**config.mk**
```make
export PLATFORM = asap7
export DESIGN_NAME = nn_layer_sequencer
export DESIGN_NICKNAME = d
export VERILOG_FILES = /design/src/rtl/nn_ctrl_pkg.sv /design/src/rtl/nn_index_counter.sv /design/src/rtl/nn_layer_sequencer.sv
export SDC_FILE = /design/constraint.sdc
export NUM_CORES = 1
export LEC_CHECK = 0
export BUFFER_PORTS_ARGS = -buffer_cell BUFx2_ASAP7_75t_R
export CAP_MARGIN = 20
export CELL_PAD_IN_SITES_DETAIL_PLACEMENT = 2
export CELL_PAD_IN_SITES_GLOBAL_PLACEMENT = 2
export CORE_MARGIN = 2
export CORE_UTILIZATION = 31
export CORNER = WC
export CTS_CLUSTER_SIZE = 25
export DETAILED_ROUTE_END_ITERATION = 8
export PLACE_DENSITY = 0.77
export SYNTH_ARGS = -nofsm -noshare
export SYNTH_HDL_FRONTEND = slang
export SYNTH_SLANG_ARGS = --single-unit
```
**constraint.sdc**
```tcl
# times in ps, capacitances in fF
create_clock -name clk -period 448 [get_ports clk]
set_input_delay 44.8 -clock clk [delete_from_list [all_inputs] [get_ports clk]]
set_output_delay 44.8 -clock clk [all_outputs]
set_load 2 [all_outputs]
```
**src/rtl/nn_ctrl_pkg.sv**
```systemverilog
// Shared types and helpers for the layer sequencer: FSM states, mode encodings
// and the mode/layer to pass-length mapping.
package nn_ctrl_pkg;

  typedef enum logic [1:0] {
    IDLE = 2'b00,
    RUN  = 2'b01,
    DONE = 2'b10
  } state_e;

  localparam logic [1:0] MODE_A0    = 2'b00;
  localparam logic [1:0] MODE_A1    = 2'b01;
  localparam logic [1:0] MODE_B     = 2'b10;
  localparam logic [1:0] MODE_CHAIN = 2'b11;

  // Mode 3 runs LEN_A on layer 0 and LEN_B on layer 1.
  function automatic int pass_len(input logic [1:0] mode,
                                  input logic       layer,
                                  input int         len_a,
                                  input int         len_b);
    if (mode == MODE_B || (mode == MODE_CHAIN && layer)) begin
      return len_b;
    end
    return len_a;
  endfunction

endpackage

```
**src/rtl/nn_index_counter.sv**
```systemverilog
// Up-counter that wraps to 0 when it is advanced while sitting on its terminal
// value; clear has priority over enable.
module nn_index_counter #(
  parameter int INDEX_WIDTH = 8
) (
  input  logic                   clk,
  input  logic                   rst,
  input  logic                   clear_i,
  input  logic                   enable_i,
  input  logic [INDEX_WIDTH-1:0] terminal_i,
  output logic [INDEX_WIDTH-1:0] count_o,
  output logic                   is_terminal_o
);

  logic [INDEX_WIDTH-1:0] count_q, count_d;

  assign is_terminal_o = (count_q == terminal_i);
  assign count_o       = count_q;

  always_comb begin
    count_d = count_q;
    if (clear_i) begin
      count_d = '0;
    end else if (enable_i) begin
      count_d = is_terminal_o ? '0 : count_q + 1'b1;
    end
  end

  always_ff @(posedge clk) begin
    if (rst) begin
      count_q <= '0;
    end else begin
      count_q <= count_d;
    end
  end

endmodule

```
**src/rtl/nn_layer_sequencer.sv**
```systemverilog
// Sequences neuron/weight indices for one or two chained layer passes, with a
// downstream hold, per-layer last flag and a one-cycle done pulse.
//
// state | meaning
// IDLE  | waiting for start_signal, ready_signal=1
// RUN   | presenting index/layer, advancing when hold_signal=0
// DONE  | one-cycle done_signal pulse, then IDLE
module nn_layer_sequencer
  import nn_ctrl_pkg::*;
#(
  parameter int INDEX_WIDTH = 8,
  parameter int LEN_A       = 62,
  parameter int LEN_B       = 20
) (
  input  logic                   clk,
  input  logic                   rst,
  input  logic                   start_signal,
  input  logic [1:0]             ctrl_data,
  input  logic                   hold_signal,
  output logic                   ready_signal,
  output logic                   busy_signal,
  output logic                   valid_signal,
  output logic [INDEX_WIDTH-1:0] index,
  output logic                   layer,
  output logic                   layer_last_signal,
  output logic                   done_signal
);

  if (LEN_A < 1 || LEN_B < 1 ||
      LEN_A > (1 << INDEX_WIDTH) || LEN_B > (1 << INDEX_WIDTH)) begin : g_bad_params
    $error("nn_layer_sequencer: LEN_A/LEN_B must be in 1..2**INDEX_WIDTH");
  end

  state_e     state_q, state_d;
  logic [1:0] mode_q, mode_d;
  logic       layer_q, layer_d;

  logic                   cnt_clear;
  logic                   cnt_enable;
  logic                   cnt_terminal;
  logic [INDEX_WIDTH-1:0] terminal_value;
  logic [INDEX_WIDTH-1:0] count;

  assign terminal_value = INDEX_WIDTH'(pass_len(mode_q, layer_q, LEN_A, LEN_B) - 1);

  nn_index_counter #(
    .INDEX_WIDTH(INDEX_WIDTH)
  ) u_counter (
    .clk          (clk),
    .rst          (rst),
    .clear_i      (cnt_clear),
    .enable_i     (cnt_enable),
    .terminal_i   (terminal_value),
    .count_o      (count),
    .is_terminal_o(cnt_terminal)
  );

  // Start wins over everything except reset, so a start in RUN or DONE restarts.
  always_comb begin
    state_d    = state_q;
    mode_d     = mode_q;
    layer_d    = layer_q;
    cnt_clear  = 1'b0;
    cnt_enable = 1'b0;
    if (start_signal) begin
      state_d   = RUN;
      mode_d    = ctrl_data;
      layer_d   = 1'b0;
      cnt_clear = 1'b1;
    end else begin
      case (state_q)
        IDLE: state_d = IDLE;
        RUN: begin
          if (!hold_signal) begin
            cnt_enable = 1'b1;
            if (cnt_terminal) begin
              if (mode_q == MODE_CHAIN && !layer_q) begin
                layer_d = 1'b1;
              end else begin
                state_d = DONE;
              end
            end
          end
        end
        DONE:    state_d = IDLE;
        default: state_d = IDLE;
      endcase
    end
  end

  always_ff @(posedge clk) begin
    if (rst) begin
      state_q <= IDLE;
      mode_q  <= MODE_A0;
      layer_q <= 1'b0;
    end else begin
      state_q <= state_d;
      mode_q  <= mode_d;
      layer_q <= layer_d;
    end
  end

  assign ready_signal      = (state_q == IDLE);
  assign busy_signal       = (state_q == RUN);
  assign valid_signal      = (state_q == RUN);
  assign index             = count;
  assign layer             = layer_q;
  assign layer_last_signal = (state_q == RUN) && cnt_terminal;
  assign done_signal       = (state_q == DONE);

endmodule

```
==> key figures, run 1 <==
Outcome
  – Status: complete, no violations

Placement
  – Pre-CTS setup slack: 59.4 ps
  – Routability congestion estimate: 0.483
  – Input/output buffers: 19
  – Hpwl dp: 208 um
  – Placed Area: 12.5 um2

Die
  – Core area: 30.6 um2
  – Initial core utilization: 0.333
  – Row count: 20
  – Chip width: 9.74 um
  – Die Ht: 9.74 um
  – Io pins: 20
  – Die Footprint: 94.8 um2

Detailed routing
  – # DRC: 0
  – Routed wl M4: 13 um
  – Initial detailed-routing violation count: 40
  – Drt first pass iters: 3
  – Vias per cell: 5.54
  – M3 wire length: 117 um
  – WL M2: 106 um
  – Via Count: 826
  – Routed Antenna Nets: 0
  – Final WL: 247 um
  – Per-cell routed wire length: 1.66 um

Synth
  – Synth Register Bits: 13
  – Cell Area, Synth: 10.2 um2
  – Cells after Synth: 88
  – Post-synthesis sequential area ratio: 0.371
  – Area leader, netlist: DFFHQNx1
  – Synth top area share: 0.371
  – Syn Area/Cell: 0.116 um2
  – Cells taking the most area after synthesis: DFFHQNx1 (37%), INVx1 (7.3%), AND3x1 (6.9%)
  – Syn_nets: 94
  – Synth cell types: 20
  – Number of synthesis warnings: 1

Finish
  – Final #Nets: 116
  – Area grow syn2layout: 27.3%
  – Most common cell after layout, fill and taps aside: BUFx2
  – Design area: 13.0 um2
  – Most frequent cells in the layout: BUFx2 (25), INVx1 (16), DFFHQNx1 (13)
  – Filler cell count: 225
  – Proportion of layout cells with a drive suffix above 1: 0.358
  – Post-layout util: 0.424
  – Ant diodes: 0

Critical path
  – CP arrival: 384 ps
  – Critical path type: flop to output port
  – WP data required: 403 ps
  – Crit Path Max Fanout: 3
  – Critical Path End Type: output port
  – R2R Setup Slk: 59 ps
  – Crit path launch type: flop

Timing
  – Relative slew slack: 0.628
  – Slack of the critical path: 19.4 ps
  – Achievable Freq: 2330 MHz
  – # setup viols final: 0
  – Worst Skew: 6.24 ps
  – RSZ-0062 raised after global routing: false
  – Hold slack: 26.6 ps
  – Setup TNS: 0 ps
  – Fin crit share: 0.957
  – Pins over their slew limit: 0
  – Worst slew pin tran: 119 ps
  – Final Hold Viols: 0
  – Final min period: 429 ps

Global routing
  – First-pass GRT wire length: 394 um
  – Vias in the first global route: 812
  – GR Util All Layers: 0.0317
  – Total grt overflow: 0
  – Pin count of the biggest net entering global routing: 11

Power
  – Pleak: 165 nW
  – VDD IR max: 1.92 mV
  – Pwr/cell area: 4250 nW/um2

Run
  – # Max-Cap Violations: 0

Clock tree
  – Clk pin slew, worst setup/hold paths: 38 ps
  – Clk sink count: 13
  – H-tree levels: 1
  – Clock Path Buffers: 2
  – Num CTS Buffers: 3
  – Worst-Skew Late Latency: 64 ps
  – CTS tree: done
  – Root buf cell: BUFx2

Min path
  – Min-Delay Path Class: input pin to flop
cells in the mapped netlist:
cell and n:
OR3x1 5, OA21x2 1, INVx1 17, OR5x1 3, OA211x2 3, DFFHQNx1 13
AND2x2 2, XNOR2x1 1, BUFx6f 1, AND4x1 3, OAI21x1 3, OR2x2 3
AND3x1 8, OR4x1 4, AO21x1 6, XNOR2x2 1, AND2x4 1, BUFx2 4
NAND2x1 5, NOR2x1 4
repair_timing:
| item | in CTS | in global routing |
|---|---|---|
| pin swaps | 0 | 1 |
| resized for setup | 1 | 1 |
| setup buffers | 0 | 1 |
| hold buffers | 0 | 0 |
| endpoints found under the setup margin | 1 | 1 |
final cells by class:
type | count | area, um2 | area share
flip-flops and latches | 13 | 3.79 | 0.292
multi-input cells | 53 | 5.25 | 0.404
well taps | 40 | 1.17 | 0.0898
inverters | 17 | 0.758 | 0.0584
repair buffers | 22 | 1.60 | 0.123
clock buffers | 4 | 0.423 | 0.0325
layer usage:
metal  up-vias  GRT usage  part of all wire
M5           0     0.0122             0.036
M7           -          0                 0
M1         334          -                 -
M4          15     0.0117             0.053
M6           0          0                 0
M2         442     0.0695              0.43
M3          35     0.0605              0.47
through the flow:
step	instances	power (mW)
6_report	149	0.0552
5_1_grt	149	0.0564
4_1_cts	148	0.0554
3_5_place_dp	144	0.0343
3_3_place_gp	144	0.0342
2_1_floorplan	88	0.0332
logic make-up (layout without fill, tap and decap cells):
| kind of cell | count (synthesis) | count (layout) | synth area share |
|---|---|---|---|
| AND/OR/NAND/NOR | 38 | 38 | 0.350 |
| buffers and inverters | 22 | 43 | 0.116 |
| AO/OA/AOI/OAI | 13 | 13 | 0.130 |
| flip-flops | 13 | 13 | 0.371 |
| XOR/XNOR | 2 | 2 | 0.0329 |
sequential cells by signal, summed over array words and instances, names as in the netlist:
name	cells
u_counter.count_o	8
layer	1
state_q	2
mode_q	2
power by group:
group / internal (mW) / leakage (nW) / switching, mW
sequential: 0.0273 / 33.7 / 0.000516
combinational: 0.00230 / 124 / 0.00283
clock: 0.0126 / 7.07 / 0.00942
total: 0.0423 / 165 / 0.0128
worst paths after layout:
check | start | to | depth (start not counted)
worst min register to register | layer | layer | 2
worst max-delay path | layer | layer_last_signal | 6
worst max register to register | u_counter.count_o[1] | u_counter.count_o[7] | 5
worst min-delay path | rst | layer | 3
worst max-delay path, cell delays in order (launching register included):
cell and delay (ps):
DFFHQNx1 96, INVx2 21, OA21x2 42, OR4x1 63
AO21x2 47, NOR2x1 18, BUFx2 34
Note: power is estimated with default switching activity, not from simulation.
==> inputs of run 2 (changes only) <==
--- a/config.mk
+++ b/config.mk
@@ -9,12 +9,12 @@
 export CAP_MARGIN = 20
 export CELL_PAD_IN_SITES_DETAIL_PLACEMENT = 2
 export CELL_PAD_IN_SITES_GLOBAL_PLACEMENT = 2
-export CORE_MARGIN = 2
+export CORE_MARGIN = 3
 export CORE_UTILIZATION = 31
 export CORNER = WC
 export CTS_CLUSTER_SIZE = 25
 export DETAILED_ROUTE_END_ITERATION = 8
-export PLACE_DENSITY = 0.77
+export PLACE_DENSITY = 0.83
 export SYNTH_ARGS = -nofsm -noshare
 export SYNTH_HDL_FRONTEND = slang
 export SYNTH_SLANG_ARGS = --single-unit
==> run 2 against run 1 <==
Net effect: setup slack worse by 5.4 ps; total power down 10%; core utilization about the same; register-to-register slack worse by 5 ps; combinational power about the same; global-route usage down 0.84 points; flip-flop and latch count unchanged; largest power group unchanged; first-iteration DRC count down 78%; count of clock-buffer cells in the layout unchanged.
==> key figures, run 2 (synthesized netlist as in run 1, its figures left out) <==
Outcome
  – Status: complete, no violations

Clock tree
  – Worst-Skew Late Latency: 62 ps (about the same)
  – Number of hold buffers added after CTS: 0 (unchanged)
  – H-tree levels: 1 (unchanged)
  – Clock Path Buffers: 2 (unchanged)
  – Num CTS Buffers: 3 (unchanged)
  – Clk sink count: 13 (unchanged)
  – CTS tree: done
  – Root buf cell: BUFx2
  – Clk pin slew, worst setup/hold paths: 39 ps (about the same)

Finish
  – Most common cell after layout, fill and taps aside: BUFx2
  – Design area: 13.0 um2 (+0.11%)
  – Most frequent cells in the layout: BUFx2 (28), INVx1 (16), DFFHQNx1 (13)
  – Max reg flops: 8 (unchanged)
  – Area grow syn2layout: 27.4%
  – Ant diodes: 0 (unchanged)
  – Proportion of layout cells with a drive suffix above 1: 0.369 (+0.0116)
  – Final #Nets: 118 (+1.7%)
  – Fin cells: 151 (+1.3%)
  – Multi-input combinational cell area: 5.25 um2 (unchanged)
  – Filler cell count: 218 (-3.1%)
  – Storage cell area: 3.79 um2 (unchanged)

Global routing
  – Pin count of the biggest net entering global routing: 11 (unchanged)
  – First-pass GRT wire length: 402 um (+2.0%)
  – Total grt overflow: 0 (unchanged)
  – GR Util All Layers: 0.0233 (-0.00842)
  – Vias in the first global route: 838 (+3.2%)

Detailed routing
  – Via Count: 815 (-1.3%)
  – Final WL: 274 um (+11%)
  – # DRC: 0 (unchanged)
  – Drt first pass iters: 2 (-1)
  – Initial detailed-routing violation count: 9 (-78%)
  – Per-cell routed wire length: 1.81 um (+9.5%)
  – Routed Antenna Nets: 0 (unchanged)
  – Vias per cell: 5.40 (-2.6%)

Timing
  – Final min period: 434 ps (+5.42 ps)
  – Fin crit share: 0.969 (+0.0121)
  – Setup TNS: 0 ps (unchanged)
  – # setup viols final: 0 (unchanged)
  – Achievable Freq: 2300 MHz (-1.2%)
  – Relative slew slack: 0.636 (+0.00791)
  – Worst Skew: 4.12 ps (-2.12 ps)
  – RSZ-0062 raised after global routing: false
  – Final Hold Viols: 0 (unchanged)
  – Worst slew pin tran: 116 ps (-2.53 ps)
  – Pins over their slew limit: 0 (unchanged)

Placement
  – Routability congestion estimate: 0.461 (-4.6%)
  – Placed Area: 12.5 um2 (unchanged)
  – Input/output buffers: 19 (unchanged)
  – Inst Count DP: 144 (unchanged)
  – Hpwl dp: 222 um (+6.8%)

Critical path
  – CP arrival: 389 ps (+5 ps)
  – Critical Path End Type: output port
  – WP data required: 403 ps (about the same)
  – Critical path type: flop to output port
  – Crit path launch type: flop
  – Crit Path Max Fanout: 5 (+2)

Die
  – Core area: 30.6 um2 (unchanged)
  – Chip width: 11.7 um (+21%)
  – Row count: 20 (unchanged)
  – Io pins: 20 (unchanged)
  – Die Ht: 11.7 um (+21%)
  – Die Footprint: 138 um2 (+45%)
  – Initial core utilization: 0.333 (unchanged)

Power
  – Pwr/cell area: 3800 nW/um2 (-11%)
  – VDD IR max: 1.34 mV (-30%)
  – PnR Total Power: 0.0494 mW (-10%)
  – Pleak: 164 nW (-0.12%)

Run
  – # Max-Cap Violations: 0 (unchanged)

Min path
  – Min-Delay Path Class: input pin to flop
-- run 2: cell types whose count changed in the layout (fill, tap and decap cells not counted) --
cell,before,now
BUFx10,1,0
BUFx2,25,28
-- run 2: report_power, final --
| part | leakage (nW) | internal [mW] | switching, mW | total, mW |
|---|---|---|---|---|
| Sequential | 33.7 | 0.0273 | 0.000518 | 0.0279 |
| Combinational | 127 | 0.00230 | 0.00286 | 0.00528 |
| Clock | 3.77 | 0.00705 | 0.00920 | 0.0162 |
| Total | 164 | 0.0367 | 0.0126 | 0.0494 |
-- run 2: worst max-delay path: stages, from the launching register on --
cell	delay, ps
DFFHQNx1	98
INVx2	21
OA21x2	41
OR4x1	63
AO21x2	50
NOR2x1	18
BUFx2	34
-- run 2: area by class of cell --
type / instances / share of cell area
inverter: 17 / 0.0583
timing repair buffer: 24 / 0.135
tap: 40 / 0.0897
sequential: 13 / 0.291
multi-input combinational: 53 / 0.404
clock buffer: 4 / 0.0224
-- run 2: through the flow --
stage	utilization	hold slack, ps	worst slack [ps]
after floorplan	-	60.0	50.4
after global placement	0.407	96.2	63.3
after detailed placement	0.407	98.7	57.6
after CTS	0.417	25.5	1.89
after global routing	0.425	25.1	2.07
final	0.425	25.6	14.0
-- run 2: layer usage --
layer	wire length, um	share of wire	GRT usage	vias to the layer above
M4	28	0.10	0.0168	16
M6	0	0	0	0
M7	0	0	0	-
M1	-	-	-	338
M3	141	0.51	0.0520	31
M5	12	0.044	0.00875	0
M2	91	0.33	0.0358	430
-- run 2: worst paths after layout --
check | from | end | slack [ps] | cells past startpoint
setup / recovery | layer | layer_last_signal | 14 | 6
hold / removal | rst | layer | 26 | 3
setup reg to reg | u_counter.count_o[1] | u_counter.count_o[7] | 54 | 5
hold reg to reg | u_counter.count_o[3] | u_counter.count_o[4] | 113 | 2
-- run 2: timing repair --
action                                  in CTS  in global routing
endpoints found under the setup margin       1                  1
gates resized for setup                      1                  1
setup buffers                                0                  3
pin swaps                                    0                  1
